===== src/rtl/fifo_stream_reader_if.sv =====
// Bundles the FIFO read port and the outgoing valid/ready stream of the reader.
// The master modport is the reader side; the slave modport is the FIFO plus the sink.
interface fifo_stream_reader_if #(
  parameter int DATA_W = 8
);
  logic              fifo_empty;
  logic              fifo_rd_en;
  logic [DATA_W-1:0] fifo_dout;
  logic              m_valid;
  logic              m_ready;
  logic [DATA_W-1:0] m_data;
  logic              m_last;

  modport master (
    input  fifo_empty, fifo_dout, m_ready,
    output fifo_rd_en, m_valid, m_data, m_last
  );

  modport slave (
    output fifo_empty, fifo_dout, m_ready,
    input  fifo_rd_en, m_valid, m_data, m_last
  );
endinterface


===== src/rtl/fifo_stream_reader.sv =====
// Drains a 1-cycle-latency synchronous FIFO into a framed valid/ready stream,
// using a 2-entry output buffer and read credits so no word is lost under backpressure.
module fifo_stream_reader #(
  parameter int DATA_W  = 8,
  parameter int PKT_LEN = 8
) (
  input  logic                  clk,
  input  logic                  rst,
  input  logic                  en_i,
  fifo_stream_reader_if.master  bus,
  output logic                  busy_o,
  output logic [15:0]           pkt_cnt_o
);

  localparam int BEAT_W = (PKT_LEN > 1) ? $clog2(PKT_LEN) : 1;
  localparam logic [BEAT_W-1:0] BEAT_LAST = BEAT_W'(PKT_LEN - 1);

  typedef enum logic [1:0] {IDLE, RUN, STOP} state_e;

  state_e              st_q, st_d;
  logic [1:0]          occ_q, occ_d;
  logic                inflight_q;
  logic [DATA_W-1:0]   head_q, tail_q;
  logic [BEAT_W-1:0]   beat_q;
  logic [15:0]         pkt_cnt_q;

  logic                valid;
  logic                pop;
  logic                push;
  logic                rd_en;
  logic [2:0]          credit;

  assign valid  = (occ_q != 2'd0);
  assign pop    = valid & bus.m_ready;
  assign push   = inflight_q;
  // Words already owned (buffered or in flight) minus the one leaving this cycle.
  assign credit = 3'(occ_q) + 3'(inflight_q) - 3'(pop);

  always_ff @(posedge clk) begin
    if (!rst) st_q <= IDLE;
    else      st_q <= st_d;
  end

  always_comb begin
    st_d = st_q;
    unique case (st_q)
      IDLE: if (en_i) st_d = RUN;
      RUN:  if (!en_i) st_d = STOP;
      STOP: begin
        if (en_i)                                   st_d = RUN;
        else if (occ_q == 2'd0 && !inflight_q)      st_d = IDLE;
      end
      default: st_d = IDLE;
    endcase
  end

  // Gating on en_i as well as RUN stops reads in the very cycle enable drops.
  always_comb begin
    rd_en  = rst & (st_q == RUN) & en_i & !bus.fifo_empty & (credit < 3'd2);
    busy_o = (st_q != IDLE);
  end

  assign occ_d = occ_q + 2'(push) - 2'(pop);

  always_ff @(posedge clk) begin
    if (!rst) begin
      head_q     <= '0;
      tail_q     <= '0;
      occ_q      <= 2'd0;
      inflight_q <= 1'b0;
      beat_q     <= '0;
      pkt_cnt_q  <= 16'd0;
    end else begin
      inflight_q <= rd_en;
      occ_q      <= occ_d;
      // Capture is unconditional: the credit check guarantees a free slot.
      if (push && pop) begin
        if (occ_q == 2'd2) begin
          head_q <= tail_q;
          tail_q <= bus.fifo_dout;
        end else begin
          head_q <= bus.fifo_dout;
        end
      end else if (push) begin
        if (occ_q == 2'd0) head_q <= bus.fifo_dout;
        else               tail_q <= bus.fifo_dout;
      end else if (pop) begin
        head_q <= tail_q;
      end
      if (pop) begin
        if (beat_q == BEAT_LAST) begin
          beat_q    <= '0;
          pkt_cnt_q <= pkt_cnt_q + 16'd1;
        end else begin
          beat_q <= beat_q + BEAT_W'(1);
        end
      end
    end
  end

  assign bus.fifo_rd_en = rd_en;
  assign bus.m_valid    = valid;
  assign bus.m_data     = head_q;
  assign bus.m_last     = valid & (beat_q == BEAT_LAST);
  assign pkt_cnt_o      = pkt_cnt_q;

endmodule

===== src/flat_wrapper.sv =====
// flat-port wrapper written by rule: the top's interface ports become plain ports
module fifo_stream_reader_flat 
#(
  parameter int DATA_W  = 8,
  parameter int PKT_LEN = 8
)
  (clk, rst, en_i, busy_o, pkt_cnt_o, bus_fifo_empty, bus_fifo_dout, bus_m_ready, bus_fifo_rd_en, bus_m_valid, bus_m_data, bus_m_last);
  fifo_stream_reader_if #(.DATA_W(DATA_W)) bus_i ();
  input  logic clk;
  input  logic rst;
  input  logic en_i;
  output logic busy_o;
  output logic [15:0] pkt_cnt_o;
  input wire logic [$bits(bus_i.fifo_empty)-1:0] bus_fifo_empty;
  input wire logic [$bits(bus_i.fifo_dout)-1:0] bus_fifo_dout;
  input wire logic [$bits(bus_i.m_ready)-1:0] bus_m_ready;
  output wire logic [$bits(bus_i.fifo_rd_en)-1:0] bus_fifo_rd_en;
  output wire logic [$bits(bus_i.m_valid)-1:0] bus_m_valid;
  output wire logic [$bits(bus_i.m_data)-1:0] bus_m_data;
  output wire logic [$bits(bus_i.m_last)-1:0] bus_m_last;
  assign bus_i.fifo_empty = bus_fifo_empty;
  assign bus_i.fifo_dout = bus_fifo_dout;
  assign bus_i.m_ready = bus_m_ready;
  assign bus_fifo_rd_en = bus_i.fifo_rd_en;
  assign bus_m_valid = bus_i.m_valid;
  assign bus_m_data = bus_i.m_data;
  assign bus_m_last = bus_i.m_last;
  fifo_stream_reader #(.DATA_W(DATA_W), .PKT_LEN(PKT_LEN)) u_core (.clk(clk), .rst(rst), .en_i(en_i), .bus(bus_i), .busy_o(busy_o), .pkt_cnt_o(pkt_cnt_o));
endmodule

===== config.mk =====
export PLATFORM = asap7
export DESIGN_NAME = fifo_stream_reader_flat
export DESIGN_NICKNAME = d
export VERILOG_FILES = /design/src/rtl/fifo_stream_reader_if.sv /design/src/rtl/fifo_stream_reader.sv /design/src/flat_wrapper.sv
export SDC_FILE = /design/constraint.sdc
export NUM_CORES = 1
export LEC_CHECK = 0
export ABC_AREA = 1
export BUFFER_PORTS_ARGS = -buffer_cell BUFx2_ASAP7_75t_R
export CAP_MARGIN = 10
export CORE_MARGIN = 2
export CORE_UTILIZATION = 57
export CORNER = WC
export CTS_CLUSTER_DIAMETER = 8
export CTS_CLUSTER_SIZE = 25
export DETAILED_ROUTE_END_ITERATION = 10
export PLACE_DENSITY = 0.9
export SLEW_MARGIN = 0
export SYNTH_ARGS = -nofsm -noshare
export SYNTH_HDL_FRONTEND = slang
export SYNTH_SLANG_ARGS = --single-unit

===== constraint.sdc =====
# times in ps, capacitances in fF
create_clock -name clk -period 497 [get_ports clk]
set_clock_uncertainty 20 [all_clocks]
set_input_delay 24.85 -clock clk [delete_from_list [all_inputs] [get_ports clk]]
set_output_delay 24.85 -clock clk [all_outputs]
set_load 1 [all_outputs]

==> flow_summary.ini, run 1 <==
[run_status]
status = completed

[clock_tree]
clock-sinks = 40
clk_pin_slew_worst_paths_ps = 50
clk-insertion-delay-late_ps = 79
htree_levels = 2
cts_tree = built
post-cts-setup-buffers = 0
postCtsResizedCells = 0
clockBufferDepth = 2
cts_made_buffers = 5
cts-root-buf = BUFx2

[logic_synthesis]
synth-simple-area-share = 0.347
synthAdderAreaFrac = 0
synth_compound_area_frac = 0.199
synth.distinct_cells = 32
ys_warn_count = 1
synth_xor_area_frac = 0
yosys_most_used_dff = DFFHQNx1
synthesis.area_um2 = 33.2
synth-seq-area-share = 0.351
syn_inst = 266
synth_comb_area_leader = simple AND/OR/NAND/NOR gates
ys_ff_latch = 40
syn_area_per_cell_um2 = 0.125
synthArstFlopShare = 0
synthesis.nets = 279

[floorplan]
start_util = 0.602
die_w_um = 11.6
die-area_um2 = 135
core_area_um2 = 55.1
io_pins = 41
core.rowCount = 27
die_y_um = 11.6

[critical_path]
r2r_start = u_core.occ_q[1]
r2r.worst_path.cells = 7
worstSetupPathType = register to primary output
endpoint_kind = primary output
cp.required_ps = 452
startpoint_type = register
crit_fanout = 4
critPathArrivalTime_ps = 402
r2r_slack_ps = 90
r2r-end = u_core.bus.m_data[1]
crit_path_start = u_core.occ_q[1]

[global_routing]
grt_max_degree = 26
overflow = 0
grt_pass1_vias = 2221
grt_pass1_wl_um = 1020
globalRouteTotalUtil = 0.0569

[cells_and_area]
n_antenna_cell = 0
final_cell_mix = BUFx2 (72), DFFHQNx1 (40), NAND2x1 (39), INVx1 (34), NOR2x1 (32)
layout.nets = 336
syn_to_final_growth_pct = 16.0
layout_commonest_cell = BUFx2
drive_above_1_share = 0.361
instances_no_fill = 378

[pwr]
ir_worst_vdd_mv = 0.938
p_sw_w = 0.0000288
seqPwrFrac = 0.615
p_int_w = 0.0000944
swShare = 0.233
power.leakage_nw = 486
powerDensity_nw_per_um2 = 3210
power_frac_clock = 0.300
finalPower_w = 0.000124
pwr-share-comb = 0.085

[detailed_routing]
drc = 0
routed_via_density = 6.11
wire_per_inst_um = 1.60
first_pass_iters = 2
finalWirelength_um = 605
ant_nets = 0
dr_total_vias = 2309
drt_iter0_drc = 53

[place]
place_congestion = 0.569
dp_hpwl_um = 464
dpl.cell_count = 348
place_ws_ps = 99.1
port_buffers = 40

[hold_path]
whs_path_depth = 5
min_path_type = primary input to register
whs_endpoint = u_core.st_q[1]
hold_start = en_i

[timing]
slew_violations = 0
finalHoldViolCount = 0
tns_ps = 0
relSlewSlack = 0.323
worst-slew-pin-transition_ps = 217
rsz0062_at_grt = no
finalSetupViolCount = 0
timing.final.crit_period_ps = 447
worst_slack_ps = 50.3
finalCritPeriodShare = 0.899
fmax_mhz = 2240

[flow_run]
maxCapViolCount = 0
layer usage:
metal	routed length, µm	track usage	part of all wire
M2	232	0.119	0.38
M3	300	0.116	0.50
M4	55	0.0264	0.091
M5	16	0.0151	0.026
M6	0	0	0
M7	0	0	0
worst max-delay path by stage:
| stage | to | slack (ps) |
|---|---|---|
| finish | bus_fifo_rd_en | 50 |
| global route | bus_fifo_rd_en | 28 |
| CTS | bus_fifo_rd_en | 47 |
| detailed placement | u_core.bus.m_data[6] | 99 |
| global placement | u_core.pkt_cnt_o[12] | 106 |
| floorplan | u_core.tail_q[6] | 113 |
final cells by class:
type,instances,area (µm²)
inverters,38,1.76
clock buffers,8,0.627
repair buffers,65,4.74
well taps,54,1.57
flip-flops and latches,40,11.7
multi-input cells,173,18.1
fillers,297,16.6
synthesized netlist by cell type (3+ instances only):
| cell type | count | area (µm²) |
|---|---|---|
| DFFHQNx1 | 40 | 11.7 |
| NAND2x1 | 39 | 3.41 |
| INVx1 | 34 | 1.49 |
| NOR2x1 | 32 | 2.80 |
| AO21x1 | 14 | 1.22 |
| AOI21x1 | 14 | 1.63 |
| OA21x2 | 11 | 1.12 |
| AND3x1 | 9 | 0.787 |
| OAI21x1 | 9 | 1.05 |
| BUFx3 | 8 | 0.700 |
| OA211x2 | 8 | 0.933 |
| NAND2x2 | 6 | 0.875 |
| NOR3x1 | 5 | 0.802 |
| AND2x2 | 4 | 0.350 |
| OR3x1 | 4 | 0.350 |
| AND2x4 | 3 | 0.437 |
| AOI211x1 | 3 | 0.525 |
| BUFx2 | 3 | 0.219 |
| BUFx6f | 3 | 0.437 |
| NOR2x2 | 3 | 0.437 |
power by group through the flow:
stage | registers (W) | clock network [W] | logic [W]
3_5_place_dp | 0.0000793 | 0 | 0.00000819
4_1_cts | 0.0000760 | 0.0000372 | 0.0000104
5_1_grt | 0.0000761 | 0.0000395 | 0.0000111
2_1_floorplan | 0.0000793 | 0 | 0.00000508
6_report | 0.0000761 | 0.0000371 | 0.0000105
3_3_place_gp | 0.0000793 | 0 | 0.00000810
critical path, stage by stage, from the launching register on:
cell and delay, ps:
DFFHQNx1 118, INVx2 30, NAND2x2 26, NOR2x1 29, INVx1 17, AO22x1 50
NOR2x1 21, BUFx2 32
flip-flops by register name, summed over array words and instances (netlist names):
name / flops
u_core.beat_q: 3
u_core.bus.m_data: 8
u_core.inflight_q: 1
u_core.occ_q: 2
u_core.pkt_cnt_o: 16
u_core.st_q: 2
u_core.tail_q: 8
per-stage QoR:
stage           util  cell area [µm²]  hold WS (ps)
6_report       0.699             38.5          8.76
5_1_grt        0.699             38.5          3.79
3_3_place_gp   0.658             36.3          37.7
3_5_place_dp   0.658             36.3          37.8
2_1_floorplan      -             33.2          8.74
4_1_cts        0.699             38.5          3.06
logic make-up (layout without fill, tap and decap cells):
kind of cell,after synthesis,count (layout)
simple gates,113,113
buf+inv,53,111
compound gates,60,60
flops,40,40
repair_timing:
item                       CTS  global route
hold buffers                22             0
setup endpoints to repair    0             0
hold endpoints to repair    20             0
(Power assumes the default switching activity.)
==> run 2, diff against run 1 <==
--- a/config.mk
+++ b/config.mk
@@ -9,12 +9,12 @@
 export BUFFER_PORTS_ARGS = -buffer_cell BUFx2_ASAP7_75t_R
 export CAP_MARGIN = 10
 export CORE_MARGIN = 2
-export CORE_UTILIZATION = 57
+export CORE_UTILIZATION = 40
 export CORNER = WC
 export CTS_CLUSTER_DIAMETER = 8
 export CTS_CLUSTER_SIZE = 25
 export DETAILED_ROUTE_END_ITERATION = 10
-export PLACE_DENSITY = 0.9
+export PLACE_DENSITY = 0.7
 export SLEW_MARGIN = 0
 export SYNTH_ARGS = -nofsm -noshare
 export SYNTH_HDL_FRONTEND = slang
==> run 2 against run 1 <==
  * Clock power up 5%
  * Sequential power hardly changed
  * Utilization down 21 points
  * Wire length up 1.2%
  * Critical path depth did not move
  * Global-route usage fell by 1.2 points
  * Largest cell class unchanged
  * Largest power group unchanged
==> flow_summary.ini, run 2 (same netlist as run 1, synthesis figures left out) <==
[hold_path]
hold_start = en_i
whs_endpoint = u_core.st_q[1]
whs_path_depth = 5
min_path_type = primary input to register

[clock_tree]
cts-root-buf = BUFx2
htree_levels = 2
postCtsResizedCells = 0
cts_made_buffers = 5
clockBufferDepth = 2
clk-insertion-delay-late_ps = 79
clock-sinks = 40
clk_pin_slew_worst_paths_ps = 56
cts_tree = built

[detailed_routing]
wl_m3_um = 293
first_pass_iters = 3
wire_per_inst_um = 1.56
m4WireLength_um = 63
wl_m2_um = 238
routed_via_density = 5.80
finalWirelength_um = 612
ant_nets = 0
dr_total_vias = 2273
drc = 0
drt_iter0_drc = 50

[flow_run]
maxCapViolCount = 0

[timing]
relSlewSlack = 0.343
worst-slew-pin-transition_ps = 210
finalCritPeriodShare = 0.894
slew_violations = 0
finalHoldViolCount = 0
fmax_mhz = 2250
tns_ps = 0
finalSetupViolCount = 0
rsz0062_at_grt = no
timing.final.crit_period_ps = 445

[critical_path]
r2r.worst_path.cells = 7
r2r_start = u_core.occ_q[1]
r2r_slack_ps = 81
endpoint_kind = primary output
r2r-end = u_core.bus.m_data[3]
worstSetupPathType = register to primary output
critPathArrivalTime_ps = 400
crit_fanout = 4
cp.required_ps = 452
startpoint_type = register

[cells_and_area]
drive_above_1_share = 0.365
n_antenna_cell = 0
final_area_um2 = 39.0
syn_to_final_growth_pct = 17.7
largest_reg_flops = 16
layout_commonest_cell = BUFx2
final_cell_mix = BUFx2 (72), DFFHQNx1 (40), NAND2x1 (39), INVx1 (34), NOR2x1 (32)
layout.nets = 338
fillers = 435

[global_routing]
grt_max_degree = 17
grt_pass1_vias = 2256
grt_pass1_wl_um = 1020
overflow = 0
globalRouteTotalUtil = 0.0453

[place]
place_area_um2 = 36.6
port_buffers = 40
place_congestion = 0.559
dp_hpwl_um = 475

[pwr]
power_frac_clock = 0.310
swShare = 0.239
pwr-share-comb = 0.085
p_sw_w = 0.0000300
powerDensity_nw_per_um2 = 3220
seqPwrFrac = 0.606
ir_worst_vdd_mv = 0.897
p_int_w = 0.0000952
power.leakage_nw = 488
finalPower_w = 0.000126

[floorplan]
core_area_um2 = 80.4
die_y_um = 13.1
die_w_um = 13.1
core.rowCount = 33
io_pins = 41
start_util = 0.413
die-area_um2 = 172

[run_status]
status = completed
==> run 2: changes by cell type in the layout (fill, tap and decap cells not counted), sizes merged <==
cell / before / now
BUF: 73 / 74
INV: 38 / 39
==> run 2: worst max-delay path: stages (launching register included) <==
cell	delay [ps]
DFFHQNx1	118
INVx2	30
NAND2x2	26
NOR2x1	29
INVx1	16
AO22x1	48
NOR2x1	21
BUFx2	32
==> run 2: worst max path at each step <==
stage,cells after the start,startpoint,to
after floorplan,7,u_core.occ_q[0],u_core.tail_q[6]
after global placement,3,u_core.occ_q[0],u_core.tail_q[3]
after detailed placement,7,u_core.occ_q[1],u_core.bus.m_data[3]
after CTS,7,u_core.occ_q[1],bus_fifo_rd_en
after global routing,7,u_core.occ_q[1],bus_fifo_rd_en
final,7,u_core.occ_q[1],bus_fifo_rd_en
==> run 2: repair_timing <==
action / in CTS / in global routing
endpoints found under the hold margin: 23 / 0
hold buffers: 24 / 0
setup buffers: 0 / 0
==> run 2: per-layer routing <==
layer	share of wire	global-route usage	up-vias
M3	0.48	0.0897	96
M1	-	-	961
M6	0	0	0
M7	0	0	-
M2	0.39	0.101	1195
M5	0.026	0.00797	0
M4	0.10	0.0215	21
==> run 2: power groups by stage <==
stage / logic, W / registers (W) / clock network [W]
after detailed placement: 0.00000831 / 0.0000793 / 0
after global placement: 0.00000828 / 0.0000793 / 0
final: 0.0000107 / 0.0000761 / 0.0000389
after floorplan: 0.00000508 / 0.0000793 / 0
after CTS: 0.0000108 / 0.0000761 / 0.0000402
after global routing: 0.0000114 / 0.0000762 / 0.0000420
==> run 2: layout make-up <==
type / instances / area, µm² / area share
multi-input cells: 173 / 18.1 / 0.465
clock inverters: 1 / 0.0729 / 0.00187
well taps: 66 / 1.92 / 0.0493
flip-flops and latches: 40 / 11.7 / 0.299
inverters: 38 / 1.76 / 0.0452
repair buffers: 67 / 4.88 / 0.125
clock buffers: 7 / 0.598 / 0.0153
==> run 2: stage by stage <==
stage          utilization  setup slack, ps  instances  hold WS, ps
4_1_cts              0.486             45.4        392        0.898
5_1_grt              0.486             29.7        392        0.889
6_report             0.486             52.5        392         3.50
3_5_place_dp         0.456             87.9        360         37.8
3_3_place_gp         0.456             96.7        360         37.3
2_1_floorplan            -              113        266         8.74
==> run 3, diff against run 2 <==
--- a/config.mk
+++ b/config.mk
@@ -6,6 +6,7 @@
 export NUM_CORES = 1
 export LEC_CHECK = 0
 export ABC_AREA = 1
+export ABC_CLOCK_PERIOD_IN_PS = 510
 export BUFFER_PORTS_ARGS = -buffer_cell BUFx2_ASAP7_75t_R
 export CAP_MARGIN = 10
 export CORE_MARGIN = 2
==> constraint.sdc (replaced) <==
# times in ps, capacitances in fF
create_clock -name clk -period 510 [get_ports clk]
set_clock_uncertainty 20 [all_clocks]
set_input_delay 25.5 -clock clk [delete_from_list [all_inputs] [get_ports clk]]
set_output_delay 25.5 -clock clk [all_outputs]
set_load 1 [all_outputs]
==> run 3 against run 2 <==
  * Power shrank 9.0%
  * Non-clock buffer count increased by 3
  * Combinational power about the same
  * Sequential share of layout area grew 0.067 points
  * Critical endpoint unchanged
  * Largest cell class unchanged
  * Highest routed layer unchanged
==> flow_summary.ini, run 3 (same netlist as run 1, synthesis figures left out) <==
[floorplan]
die-area_um2 = 172
die_w_um = 13.1
io_pins = 41
start_util = 0.413
core_area_um2 = 80.4
core.rowCount = 33
die_y_um = 13.1

[timing]
finalHoldViolCount = 0
worst-slew-pin-transition_ps = 206
finalCritPeriodShare = 0.869
fmax_mhz = 2260
slew_violations = 0
timing.final.crit_period_ps = 443
tns_ps = 0
holdWs_ps = 2.85
worst_slack_ps = 66.9
relSlewSlack = 0.355
rsz0062_at_grt = no
finalSetupViolCount = 0

[cells_and_area]
fillers = 463
layout_commonest_cell = BUFx2
final_cell_mix = BUFx2 (75), DFFHQNx1 (40), NAND2x1 (39), INVx1 (34), NOR2x1 (32)
n_antenna_cell = 0
layout.nets = 341
post-route-util = 0.485
drive_above_1_share = 0.365
final_area_um2 = 39.0
syn_to_final_growth_pct = 17.4
largest_reg_flops = 16

[clock_tree]
clockBufferDepth = 2
cts_made_buffers = 5
htree_levels = 2
clk-insertion-delay-late_ps = 78
clock-sinks = 40
post-cts-setup-buffers = 0
cts_tree = built
cts.hold.buffers_added = 27
clk_pin_slew_worst_paths_ps = 51
cts-root-buf = BUFx2
postCtsResizedCells = 0

[place]
place_area_um2 = 36.6
place_congestion = 0.552
port_buffers = 40
place_ws_ps = 92.9
dp_hpwl_um = 471

[pwr]
p_int_w = 0.0000868
p_sw_w = 0.0000270
ir_worst_vdd_mv = 1.25
seqPwrFrac = 0.648
power_frac_clock = 0.258
powerDensity_nw_per_um2 = 2930
swShare = 0.236
pwr-share-comb = 0.094
power.leakage_nw = 486

[flow_run]
maxCapViolCount = 0

[critical_path]
cp.required_ps = 465
r2r_slack_ps = 85
worstSetupPathType = register to primary output
max_stage_delay_ps = 117
critPathArrivalTime_ps = 398
endpoint_kind = primary output
crit_fanout = 4
cp_cell_sequence = INVx2 > NAND2x2 > NOR2x1 > INVx1 > AO22x1 > NOR2x1 > BUFx2
cp_common_cell = NOR2x1
worst_path_max_delay_cell = DFFHQNx1
startpoint_type = register

[detailed_routing]
finalWirelength_um = 614
routed_via_density = 5.79
first_pass_iters = 2
drt_iter0_drc = 53
dr_total_vias = 2270
wire_per_inst_um = 1.57
drc = 0
ant_nets = 0

[global_routing]
overflow = 0
grt_max_degree = 17
grt_pass1_vias = 2181
globalRouteTotalUtil = 0.0450
grt_pass1_wl_um = 1010

[run_status]
status = completed

[hold_path]
min_path_type = primary input to register
-- run 3: cell count changes in the layout (fill, tap and decap cells not counted), sizes merged --
cell and change:
INV -1, BUF +1
-- run 3: layout make-up --
| class | count | area [µm²] | share of cell area |
|---|---|---|---|
| Sequential cell | 40 | 11.7 | 0.299 |
| Clock buffer | 5 | 0.365 | 0.00936 |
| Tap cell | 66 | 1.92 | 0.0494 |
| Timing Repair Buffer | 70 | 5.10 | 0.131 |
| Multi-Input combinational cell | 173 | 18.1 | 0.466 |
| Inverter | 38 | 1.76 | 0.0453 |
-- run 3: worst paths after layout --
| kind | cells past startpoint | end | from |
|---|---|---|---|
| worst max-delay path | 7 | bus_fifo_rd_en | u_core.occ_q[1] |
| worst min-delay path | 3 | u_core.beat_q[1] | rst |
| worst max register to register | 7 | u_core.bus.m_data[2] | u_core.occ_q[1] |
| worst min register to register | 2 | u_core.bus.m_data[5] | u_core.bus.m_data[5] |
-- run 3: power groups by stage --
stage	registers, W	logic, W	clock network [W]
after floorplan	0.0000773	0.00000495	0
after global placement	0.0000773	0.00000811	0
after detailed placement	0.0000773	0.00000813	0
after CTS	0.0000741	0.0000108	0.0000300
after global routing	0.0000742	0.0000115	0.0000317
final	0.0000741	0.0000107	0.0000295
-- run 3: worst max-delay path, delay by kind of cell (launching register included) --
kind | cells | cell delay [ps]
compound gates | 1 | 50
simple gates | 3 | 76
buf+inv | 3 | 77
flops | 1 | 117
-- run 3: metal layers --
layer	vias to the layer above	global-route usage	wire length, µm
M7	-	0	0
M6	0	0	0
M5	0	0.00773	15
M4	20	0.0212	55
M3	85	0.0898	290
M2	1201	0.0999	252
M1	964	-	-
-- run 3: stage by stage --
stage | std cells | power (W)
after floorplan | 266 | 0.0000822
after global placement | 360 | 0.0000854
after detailed placement | 360 | 0.0000854
after CTS | 392 | 0.000115
after global routing | 392 | 0.000117
final | 392 | 0.000114
